<file path="src/rtl/riscv_mem_dma_pkg.sv">
// Shared types and default memory-map constants for the riscv_mem_dma word-copy engine.
package riscv_mem_dma_pkg;

    localparam logic [31:0] DATA_BASE_DEFAULT = 32'h00800000;
    localparam logic [31:0] TEXT_BASE_DEFAULT = 32'h00400000;

    typedef enum logic [2:0] {
        IDLE,
        READ,
        WRITE,
        DONE,
        ERR
    } dma_state_e;

endpackage

</file>
<file path="src/rtl/riscv_mem_dma_range_check.sv">
// Checks that [base, base + 4*count) lies inside one 2^SEG_LOG2-byte segment.
module riscv_mem_dma_range_check
    import riscv_mem_dma_pkg::*;
#(
    parameter logic [31:0] SEG_BASE = DATA_BASE_DEFAULT,
    parameter int unsigned SEG_LOG2 = 13
) (
    input  logic [31:0] base_i,
    input  logic [15:0] count_i,
    output logic        in_range_o
);

    logic [32:0] seg_lo;
    logic [32:0] seg_hi;
    logic [32:0] end_addr;

    // 33-bit end address so a range wrapping past 2^32 is rejected
    assign seg_lo     = {1'b0, SEG_BASE};
    assign seg_hi     = seg_lo + (33'd1 << SEG_LOG2);
    assign end_addr   = {1'b0, base_i} + {15'd0, count_i, 2'b00};
    assign in_range_o = ({1'b0, base_i} >= seg_lo) && (end_addr <= seg_hi);

endmodule

</file>
<file path="src/rtl/riscv_mem_dma.sv">
// Word-copy DMA on the processor data port (2 cycles per word, forward order).
// Optional running checksum of copied words: define RISCV_MEM_DMA_CHECKSUM_EN.
module riscv_mem_dma
    import riscv_mem_dma_pkg::*;
#(
    parameter logic [31:0] DATA_START_ADDRESS = DATA_BASE_DEFAULT,
    parameter int unsigned DATA_BRAMS         = 2
) (
    input  logic        clk,
    input  logic        rst,
    input  logic        start,
    input  logic [31:0] src_addr,
    input  logic [31:0] dst_addr,
    input  logic [15:0] word_count,
    output logic        busy,
    output logic        done,
    output logic        error,
    output logic [31:0] dAddress,
    output logic        MemWrite,
    output logic [31:0] dWriteData,
    input  logic [31:0] dReadData,
    output logic [31:0] checksum
);

    dma_state_e  state_q;
    logic [31:0] src_q;
    logic [31:0] dst_q;
    logic [15:0] remaining_q;
    logic        src_ok;
    logic        dst_ok;
    logic        misaligned;

    riscv_mem_dma_range_check #(
        .SEG_BASE (DATA_START_ADDRESS),
        .SEG_LOG2 (11 + DATA_BRAMS)
    ) u_src_check (
        .base_i     (src_addr),
        .count_i    (word_count),
        .in_range_o (src_ok)
    );

    riscv_mem_dma_range_check #(
        .SEG_BASE (DATA_START_ADDRESS),
        .SEG_LOG2 (11 + DATA_BRAMS)
    ) u_dst_check (
        .base_i     (dst_addr),
        .count_i    (word_count),
        .in_range_o (dst_ok)
    );

    assign misaligned = (src_addr[1:0] != 2'b00) || (dst_addr[1:0] != 2'b00);

    always_ff @(posedge clk) begin
        if (rst) begin
            state_q     <= IDLE;
            src_q       <= '0;
            dst_q       <= '0;
            remaining_q <= '0;
        end else begin
            case (state_q)
                IDLE: begin
                    if (start) begin
                        src_q       <= src_addr;
                        dst_q       <= dst_addr;
                        remaining_q <= word_count;
                        // alignment is checked first; a zero-length copy skips the range test
                        if (misaligned)                 state_q <= ERR;
                        else if (word_count == 16'd0)   state_q <= DONE;
                        else if (!(src_ok && dst_ok))   state_q <= ERR;
                        else                            state_q <= READ;
                    end
                end
                READ:  state_q <= WRITE;
                WRITE: begin
                    src_q       <= src_q + 32'd4;
                    dst_q       <= dst_q + 32'd4;
                    remaining_q <= remaining_q - 16'd1;
                    state_q     <= (remaining_q == 16'd1) ? DONE : READ;
                end
                default: state_q <= IDLE;
            endcase
        end
    end

    assign busy       = (state_q == READ) || (state_q == WRITE);
    assign done       = (state_q == DONE);
    assign error      = (state_q == ERR);
    assign MemWrite   = (state_q == WRITE);
    assign dWriteData = MemWrite ? dReadData : '0;

    always_comb begin
        dAddress = '0;
        case (state_q)
            READ:    dAddress = src_q;
            WRITE:   dAddress = dst_q;
            default: dAddress = '0;
        endcase
    end

`ifdef RISCV_MEM_DMA_CHECKSUM_EN
    logic [31:0] checksum_q;

    always_ff @(posedge clk) begin
        if (rst)                           checksum_q <= '0;
        else if (state_q == IDLE && start) checksum_q <= '0;
        else if (state_q == WRITE)         checksum_q <= checksum_q + dReadData;
    end

    assign checksum = checksum_q;
`else
    assign checksum = '0;
`endif

endmodule

</file>
<file path="config.mk">
export PLATFORM = asap7
export DESIGN_NAME = riscv_mem_dma
export DESIGN_NICKNAME = d
export VERILOG_FILES = /design/src/rtl/riscv_mem_dma_pkg.sv /design/src/rtl/riscv_mem_dma_range_check.sv /design/src/rtl/riscv_mem_dma.sv
export SDC_FILE = /design/constraint.sdc
export NUM_CORES = 1
export LEC_CHECK = 0
export ABC_CLOCK_PERIOD_IN_PS = 570
export BUFFER_PORTS_ARGS = -buffer_cell BUFx2_ASAP7_75t_R
export CORE_MARGIN = 2.5
export CORE_UTILIZATION = 42
export CORNER = TC
export DETAILED_ROUTE_END_ITERATION = 8
export SLEW_MARGIN = 20
export SYNTH_ARGS = -nofsm -noshare
export SYNTH_HDL_FRONTEND = slang
export SYNTH_SLANG_ARGS = --single-unit
</file>
<file path="constraint.sdc">
# times in ps, capacitances in fF
create_clock -name clk -period 570 [get_ports clk]
set_clock_uncertainty 20 [all_clocks]
set_input_delay 28.5 -clock clk [delete_from_list [all_inputs] [get_ports clk]]
set_output_delay 28.5 -clock clk [all_outputs]
set_load 1 [all_outputs]
</file>
Yosys cells after proc, flatten, opt, wreduce, memory -nomap -nowiden
Cells that the tools add are included.

Reduce and logical (&&, ||, !) cells: 11. Equality and inequality tests: 6. Add/subtract/negate cells: 5. $lt $le $gt $ge: 4. Mux-type cells: 14.

Operator list (number): 32-bit one-hot mux with 2 select lines (3); 32-bit 2-to-1 mux (3); 32-bit by 18-bit adder with 33-bit output (2); 33-bit by 24-bit less-or-equal comparator with 1-bit output (second input constant) (2); 32-bit by 3-bit adder with 32-bit output (second input constant) (2); 32-bit by 24-bit >= comparator with 1-bit output (second input constant) (2); 16-bit one-hot mux with 2 select lines (1); 16-bit by 1-bit == test with 1-bit output (second input constant) (1); 16-bit logical NOT (1); 16-bit 2-to-1 mux (1); 16-bit by 1-bit subtractor with 16-bit output (second input constant) (1); 3-bit 2-to-1 mux (4); 3-bit one-hot mux with 3 select lines (1); 3-bit by 2-bit == test with 1-bit output (second input constant) (2); 2-bit nonzero test (3); 3-bit by 1-bit == test with 1-bit output (second input constant) (1); 3-bit == test (second input constant) (1); 1-bit logical AND (3); 3-bit logical NOT (1); 1-bit logical OR (2); 2-bit 2-to-1 mux (1); 2-bit inequality test (second input constant) (1); 2-bit AND reduction (1).

Register bits after elaboration: 83. Input port bits: 115. Logic and storage cells: 44.

Longest topological paths before layout
Gate-level depths: netlist of run 1.

Depth after elaboration: 9. Gate-level depth with buffers: 11.

Modules after synthesis
Synthesis of run 1 repeated with hierarchy kept, for this count alone.

Cell total of the unflattened synthesis: 1299. Area, all modules: 148.541 um^2.

By module, submodules not included: riscv_mem_dma (cells each 803, instances 1, area each 94.158 um^2); riscv_mem_dma_range_check (cells each 248, instances 2, area each 27.192 um^2).

Worst setup path after synthesis of run 1
OpenSTA, ideal clock, no wires.

Path kind: reg-to-reg. From: reg dst_q[5]. To: reg dst_q[31]. Cell stages (with the launch flop): 12. Path buffers: 1. Arrival time: 504.3 ps. Setup time: 21.6 ps. Slack: 24.1 ps. Period minus slack after synthesis: 545.9 ps. Cell sequence: DFFHQNx1 -> OR5x1 -> OR3x1 -> OR5x1 -> BUFx3 -> OR4x1 -> OR2x2 -> OR4x1 -> OR5x1 -> OR4x1 -> AO21x1 -> AOI21x1.

Cells in the longest elaborated chain, start to end: 2.

Ends and longest elaborated chain: start: declaration (RTL line riscv_mem_dma.sv:27) `logic [31:0] dst_q;`; start signal: assignment (RTL line riscv_mem_dma.sv:64) `dst_q <= dst_addr;`; start signal: assignment (RTL line riscv_mem_dma.sv:76) `dst_q <= dst_q + 32'd4;`; 32-bit by 3-bit adder with 32-bit output (RTL line riscv_mem_dma.sv:76); 32-bit one-hot mux with 2 select lines (RTL line riscv_mem_dma.sv:60) `case (state_q)`.

No other way between the ends. A chain may end at the register's enable or synchronous reset.

Worst setup path in the final report of run 1
From: reg dst_q[4]. To: reg dst_q[31].

Same word-level chain as after synthesis.

==> results of run 1 <==
[worst max-delay path by stage]
stage / end / from / cells past startpoint
3_5_place_dp: dst_q[31]$_SDFFE_PP0P_ / dst_q[4]$_SDFFE_PP0P_ / 10
2_1_floorplan: dst_q[31]$_SDFFE_PP0P_ / dst_q[5]$_SDFFE_PP0P_ / 11
3_3_place_gp: dst_q[31]$_SDFFE_PP0P_ / dst_q[4]$_SDFFE_PP0P_ / 10
5_1_grt: dst_q[31]$_SDFFE_PP0P_ / dst_q[4]$_SDFFE_PP0P_ / 10
6_report: dst_q[31]$_SDFFE_PP0P_ / dst_q[4]$_SDFFE_PP0P_ / 10
4_1_cts: dst_q[31]$_SDFFE_PP0P_ / dst_q[4]$_SDFFE_PP0P_ / 10
[Yosys cell counts (2+ instances only)]
library cell | n | share of area
OAI21x1 | 25 | 0.021
OA211x2 | 31 | 0.027
AO32x1 | 28 | 0.024
OR4x1 | 18 | 0.014
AND3x1 | 59 | 0.038
AO31x2 | 12 | 0.021
OA22x2 | 5 | 0.0054
AO22x1 | 9 | 0.0087
XOR2x2 | 36 | 0.042
MAJx2 | 16 | 0.015
AOI22x1 | 3 | 0.0032
OR5x1 | 10 | 0.0086
NOR2x1 | 35 | 0.023
AND5x1 | 19 | 0.016
AO21x1 | 109 | 0.070
AND2x2 | 95 | 0.061
AO221x1 | 48 | 0.051
AOI21x1 | 19 | 0.016
DFFHQNx1 | 83 | 0.18
AOI221x1 | 3 | 0.0045
NAND3x1 | 7 | 0.0083
OR3x1 | 50 | 0.032
AND4x1 | 35 | 0.026
NOR3x1 | 4 | 0.0047
INVx1 | 94 | 0.030
AO211x2 | 2 | 0.0034
NAND2x1 | 42 | 0.027
AOI211x1 | 8 | 0.010
OAI22x1 | 52 | 0.056
OR2x2 | 29 | 0.019
OA21x2 | 30 | 0.023
XNOR2x2 | 36 | 0.042
BUFx2 | 119 | 0.064
[flip-flops by register name, summed over array words and instances (netlist names)]
name / cells
dst_q: 32
src_q: 32
remaining_q: 16
state_q: 3
[where the power goes]
part / switching, uW / internal [uW]
clock network: 59.2 / 46.5
logic: 101 / 101
registers: 16.1 / 185
[routing by layer]
metal	track usage	up-vias	routed length [um]	part of all wire
M1	-	4641	-	-
M2	0.203	6732	1570	0.37
M3	0.184	883	2040	0.48
M4	0.0315	142	462	0.11
M5	0.0231	0	177	0.042
M6	0	0	0	0
M7	0	-	0	0
[timing repair]
| action | in CTS | in global routing |
|---|---|---|
| hold buffers | 49 | 3 |
| endpoints found under the setup margin | 0 | 0 |
| endpoints found under the hold margin | 45 | 3 |
[cells by family after synthesis]
family / after synthesis / share of synthesized area
AOI/OAI and AO/OA: 388 / 0.350
xor gates and xnor gates: 72 / 0.0849
adders and majority gates: 16 / 0.0154
buffers and inverters: 214 / 0.0946
DFF: 83 / 0.178
other: 1 / 0.000321
and+or+nand+nor: 403 / 0.277
[worst max-delay path, cell delays in order, from the launching register on]
cell	delay, ps
DFFHQNx1	66
OR5x1	65
OR3x1	54
OR5x1	58
OR4x1	44
OR2x2	32
OR4x1	55
OR5x1	61
OR4x1	41
AO21x1	24
AOI21x1	12
[metrics by stage]
stage	cell area, um2	hold WS, ps	utilization
2_1_floorplan	137	23.9	-
3_3_place_gp	147	45.8	0.468
3_5_place_dp	147	46.0	0.468
4_1_cts	152	0.0479	0.485
5_1_grt	153	0.294	0.487
6_report	153	1.96	0.487
[final cells by class]
type / count / area [um2] / share of cell area
multi-input combinational: 879 / 99.0 / 0.645
tap: 130 / 3.79 / 0.0247
sequential: 83 / 24.2 / 0.158
tie: 32 / 1.40 / 0.00913
timing repair buffer: 252 / 19.2 / 0.125
clock inverter: 1 / 0.0729 / 0.000476
clock buffer: 15 / 1.53 / 0.00999
inverter: 94 / 4.14 / 0.0270
==> flow_metrics.env, run 1 <==
export IMPL_outcome="complete, no violations"
export IMPL_ant_nets=0
export IMPL_power_density_nw_per_um2=3320
export IMPL_p_leak_uw=0.126
export IMPL_core_area_um2=315
export IMPL_setup_tns_final_ps=0
export IMPL_syn_area_um2=136
export IMPL_reg2reg_slack_ps=19
export IMPL_pin_count=215
export IMPL_cts_buffer_depth=2
export IMPL_vdd_drop_max_v=0.00124
export IMPL_portBuffers=182
export IMPL_startpoint_type="flip-flop"
export IMPL_worst_slew_pin_slew_ps=219
export IMPL_path_max_fanout=7
export IMPL_synth_main_ff_cell="DFFHQNx1"
export IMPL_min_to="src_q[22]$_SDFFE_PP0P_"
export IMPL_cts_sinks=83
export IMPL_grt_use_total=0.0914
export IMPL_rows=65
export IMPL_drc=0
export IMPL_finalPower_uw=509
export IMPL_root_buffer="BUFx4"
export IMPL_clkLatencyLatePin_ps=65
export IMPL_cts_tree="built"
export IMPL_final_common_cell="BUFx2"
export IMPL_fin_cells=1486
export IMPL_reg2reg_depth=10
export IMPL_wire_per_inst_um=2.86
export IMPL_worstPathRequired_ps=599
export IMPL_cts_repair_resized=0
export IMPL_final_cell_mix="238 x BUFx2, 108 x AO21x1, 95 x AND2x2"
export IMPL_syn_area_per_cell_um2=0.116
export IMPL_drive_gt1_frac=0.418
export IMPL_grt_pass1_wl_um=6230
export IMPL_grt_pass1_vias=10700
export IMPL_final_hold_violation_count=0
export IMPL_yosysUniqueCellTypes=39
export IMPL_die_width_um=23.0
export IMPL_via_count=12400
export IMPL_n_antenna_cell=0
export IMPL_grt_overflow_total=0
export IMPL_dp_hpwl_um=3310
export IMPL_r2r_start="dst_q[4]$_SDFFE_PP0P_"
export IMPL_whs_path_depth=4
export IMPL_drt_pass1_iter_count=4
export IMPL_fin_crit_ps=551
export IMPL_yosysWarningCount=1
export IMPL_drt_iter0_markers=374
export IMPL_start_util=0.432
export IMPL_reg2reg_to="dst_q[31]$_SDFFE_PP0P_"
export IMPL_syn_inst=1177
export IMPL_cts_buffers=9
export IMPL_num_fill_cells=1736
export IMPL_area_growth_pct=12.7
export IMPL_cap_violations=0
export IMPL_cp_end_kind="flip-flop"
export IMPL_gp_congestion=0.598
export IMPL_nets=1466
export IMPL_path_clk_slew_ps=25
export IMPL_rsz0062_at_grt="false"
export IMPL_dpl_cell_count=1416
export IMPL_max_freq_mhz=1820
export IMPL_wl_um=4260
export IMPL_ys_seq_elements=83
export IMPL_seq_area_frac_synth=0.178
export IMPL_worstPathArrival_ps=580
export IMPL_period_share=0.966
export IMPL_cts_max_level=3
export IMPL_fin_ws_ps=19.2
export IMPL_path_class="flip-flop to flip-flop"
export IMPL_async_reset_ff_frac=0
export IMPL_cts_setup_buffers=0
export IMPL_setup_viol_count_final=0
export IMPL_pre_cts_ws_ps=32.5
export IMPL_die_area_um2=529
export IMPL_timing_slew_headroom=0.316
export IMPL_fp_dieH_um=23.0
export IMPL_grt_max_degree=96
export IMPL_slew_violations=0
export IMPL_viasPerCell=8.34
export IMPL_hold_class="input port to flip-flop"
export IMPL_hp_start="src_addr[22]"
Note: power is estimated with default switching activity, not from simulation.
==> inputs of run 2 (changes only) <==
--- a/config.mk
+++ b/config.mk
@@ -10,5 +10,6 @@
 export CORE_MARGIN = 2.5
-export CORE_UTILIZATION = 42
+export CORE_UTILIZATION = 30
 export CORNER = TC
 export DETAILED_ROUTE_END_ITERATION = 8
+export MAX_ROUTING_LAYER = M5
 export SLEW_MARGIN = 20
==> constraint.sdc (replaced) <==
# times in ps, capacitances in fF
create_clock -name clk -period 570 [get_ports clk]
set_clock_uncertainty 20 [all_clocks]
set_input_delay 171 -clock clk [delete_from_list [all_inputs] [get_ports clk]]
set_output_delay 171 -clock clk [all_outputs]
set_load 1 [all_outputs]
==> flow_metrics.env, run 2 (same netlist as run 1, synthesis figures left out) <==
export IMPL_outcome="complete, no violations"
export IMPL_fin_cells=1591
export IMPL_slew_violations=0
export IMPL_power_density_nw_per_um2=3410
export IMPL_grt_use_total=0.0981
export IMPL_path_clk_slew_ps=27
export IMPL_worst_slew_pin_slew_ps=224
export IMPL_p_clk_frac=0.232
export IMPL_final_common_cell="BUFx2"
export IMPL_cts_max_level=3
export IMPL_hold_class="flip-flop to flip-flop"
export IMPL_n_antenna_cell=0
export IMPL_grt_overflow_total=0
export IMPL_fin_util=0.363
export IMPL_fin_crit_ps=562
export IMPL_wl_um=4610
export IMPL_grtUsagem2=0.176
export IMPL_max_freq_mhz=1780
export IMPL_fin_area_um2=162
export IMPL_startpoint_type="flip-flop"
export IMPL_drive_gt1_frac=0.452
export IMPL_top_usage_layer="M2"
export IMPL_drt_pass1_iter_count=4
export IMPL_cts_tree="built"
export IMPL_path_class="flip-flop to output pin"
export IMPL_via_count=12800
export IMPL_multi_input_area_um2=99.0
export IMPL_final_hold_violation_count=0
export IMPL_seqCellArea_um2=24.2
export IMPL_placed_area_um2=160
export IMPL_p_int_uw=365
export IMPL_gp_congestion=0.649
export IMPL_path_max_fanout=47
export IMPL_clkLatencyLatePin_ps=70
export IMPL_final_cell_mix="183 x BUFx2, 141 x BUFx3, 107 x AO21x1"
export IMPL_worstPathRequired_ps=379
export IMPL_setup_viol_count_final=0
export IMPL_cts_buffers=9
export IMPL_cap_violations=0
export IMPL_grt_use_m3=0.139
export IMPL_reg_top3="dst_q (32), src_q (32), remaining_q (16)"
export IMPL_pin_count=215
export IMPL_timing_slew_headroom=0.299
export IMPL_cts_sinks=83
export IMPL_drt_iter0_markers=444
export IMPL_ant_nets=0
export IMPL_die_area_um2=691
export IMPL_dp_hpwl_um=3720
export IMPL_setup_tns_final_ps=0
export IMPL_dpl_cell_count=1575
export IMPL_viasPerCell=8.06
export IMPL_m4_usage=0.0350
export IMPL_portBuffers=182
export IMPL_area_growth_pct=19.1
export IMPL_rows=78
export IMPL_worstPathArrival_ps=371
export IMPL_grt_pass1_vias=11100
export IMPL_cp_end_kind="output pin"
export IMPL_p_leak_uw=0.138
export IMPL_root_buffer="BUFx4"
export IMPL_p_switching_uw=188
export IMPL_cts_buffer_depth=2
export IMPL_comb_power_share=0.404
export IMPL_grt_pass1_wl_um=6620
export IMPL_start_util=0.304
export IMPL_num_fill_cells=2269
export IMPL_power_switching_fraction=0.339
export IMPL_period_share=0.986
export IMPL_grt_max_degree=56
export IMPL_nets=1545
export IMPL_core_area_um2=447
export IMPL_rsz0062_at_grt="false"
export IMPL_vdd_drop_max_v=0.00149
export IMPL_drc=0
export IMPL_seq_power_share=0.364
export IMPL_fp_dieH_um=26.3
export IMPL_wire_per_inst_um=2.90
export IMPL_die_width_um=26.3
[run 2: cell count changes in the layout (fill, tap and decap cells not counted), sizes merged]
cell,before,now
BUF,267,345
INV,95,96
[run 2: path summary, 6_finish.rpt]
path,cells after the start,slack (ps),endpoint,from
worst max-delay path,5,8,dAddress[18],state_q[0]$_SDFFE_PP0P_
worst min-delay path,2,50,remaining_q[14]$_SDFFE_PP0P_,remaining_q[14]$_SDFFE_PP0P_
worst max register to register,10,14,src_q[31]$_SDFFE_PP0P_,src_q[3]$_SDFFE_PP0P_
worst min register to register,2,50,remaining_q[14]$_SDFFE_PP0P_,remaining_q[14]$_SDFFE_PP0P_
[run 2: power by group through the flow]
stage          sequential (uW)  clock [uW]  combinational, uW
6_report                   201         128                223
3_3_place_gp               208           0                220
3_5_place_dp               208           0                221
5_1_grt                    202         133                232
4_1_cts                    201         129                222
2_1_floorplan              206           0                161
[run 2: metrics by stage]
step	setup slack, ps	hold WS [ps]	total power (uW)
after floorplan	0.00522	46.8	367
after global placement	-15.2	49.5	428
after detailed placement	-20.7	49.5	429
after CTS	7.40	49.4	551
after global routing	1.62	52.0	568
final	7.82	50.0	553
[run 2: final cells by class]
type / count / share of cell area
multi-input cells: 879 / 0.611
repair buffers: 331 / 0.165
flip-flops and latches: 83 / 0.149
well taps: 156 / 0.0281
inverters: 94 / 0.0256
clock buffers: 14 / 0.0115
tie cells: 32 / 0.00863
clock inverters: 2 / 0.000899
[run 2: worst max-delay path: stages (launching register included)]
cell and delay (ps):
DFFHQNx1 82, NAND2x1 32, OR2x4 54, BUFx6f 38, OAI22x1 36, BUFx2 29
[run 2: per-layer routing]
layer | vias up | wire (um)
M5 | 0 | 171
M4 | 141 | 606
M1 | 4799 | -
M2 | 6936 | 1790
M6 | 0 | 0
M7 | - | 0
M3 | 952 | 2040
[run 2: repair_timing]
item	4_1_cts	5_1_grt
resized for setup	0	2
hold buffers	0	0
setup endpoints to repair	0	51
setup buffers	0	0
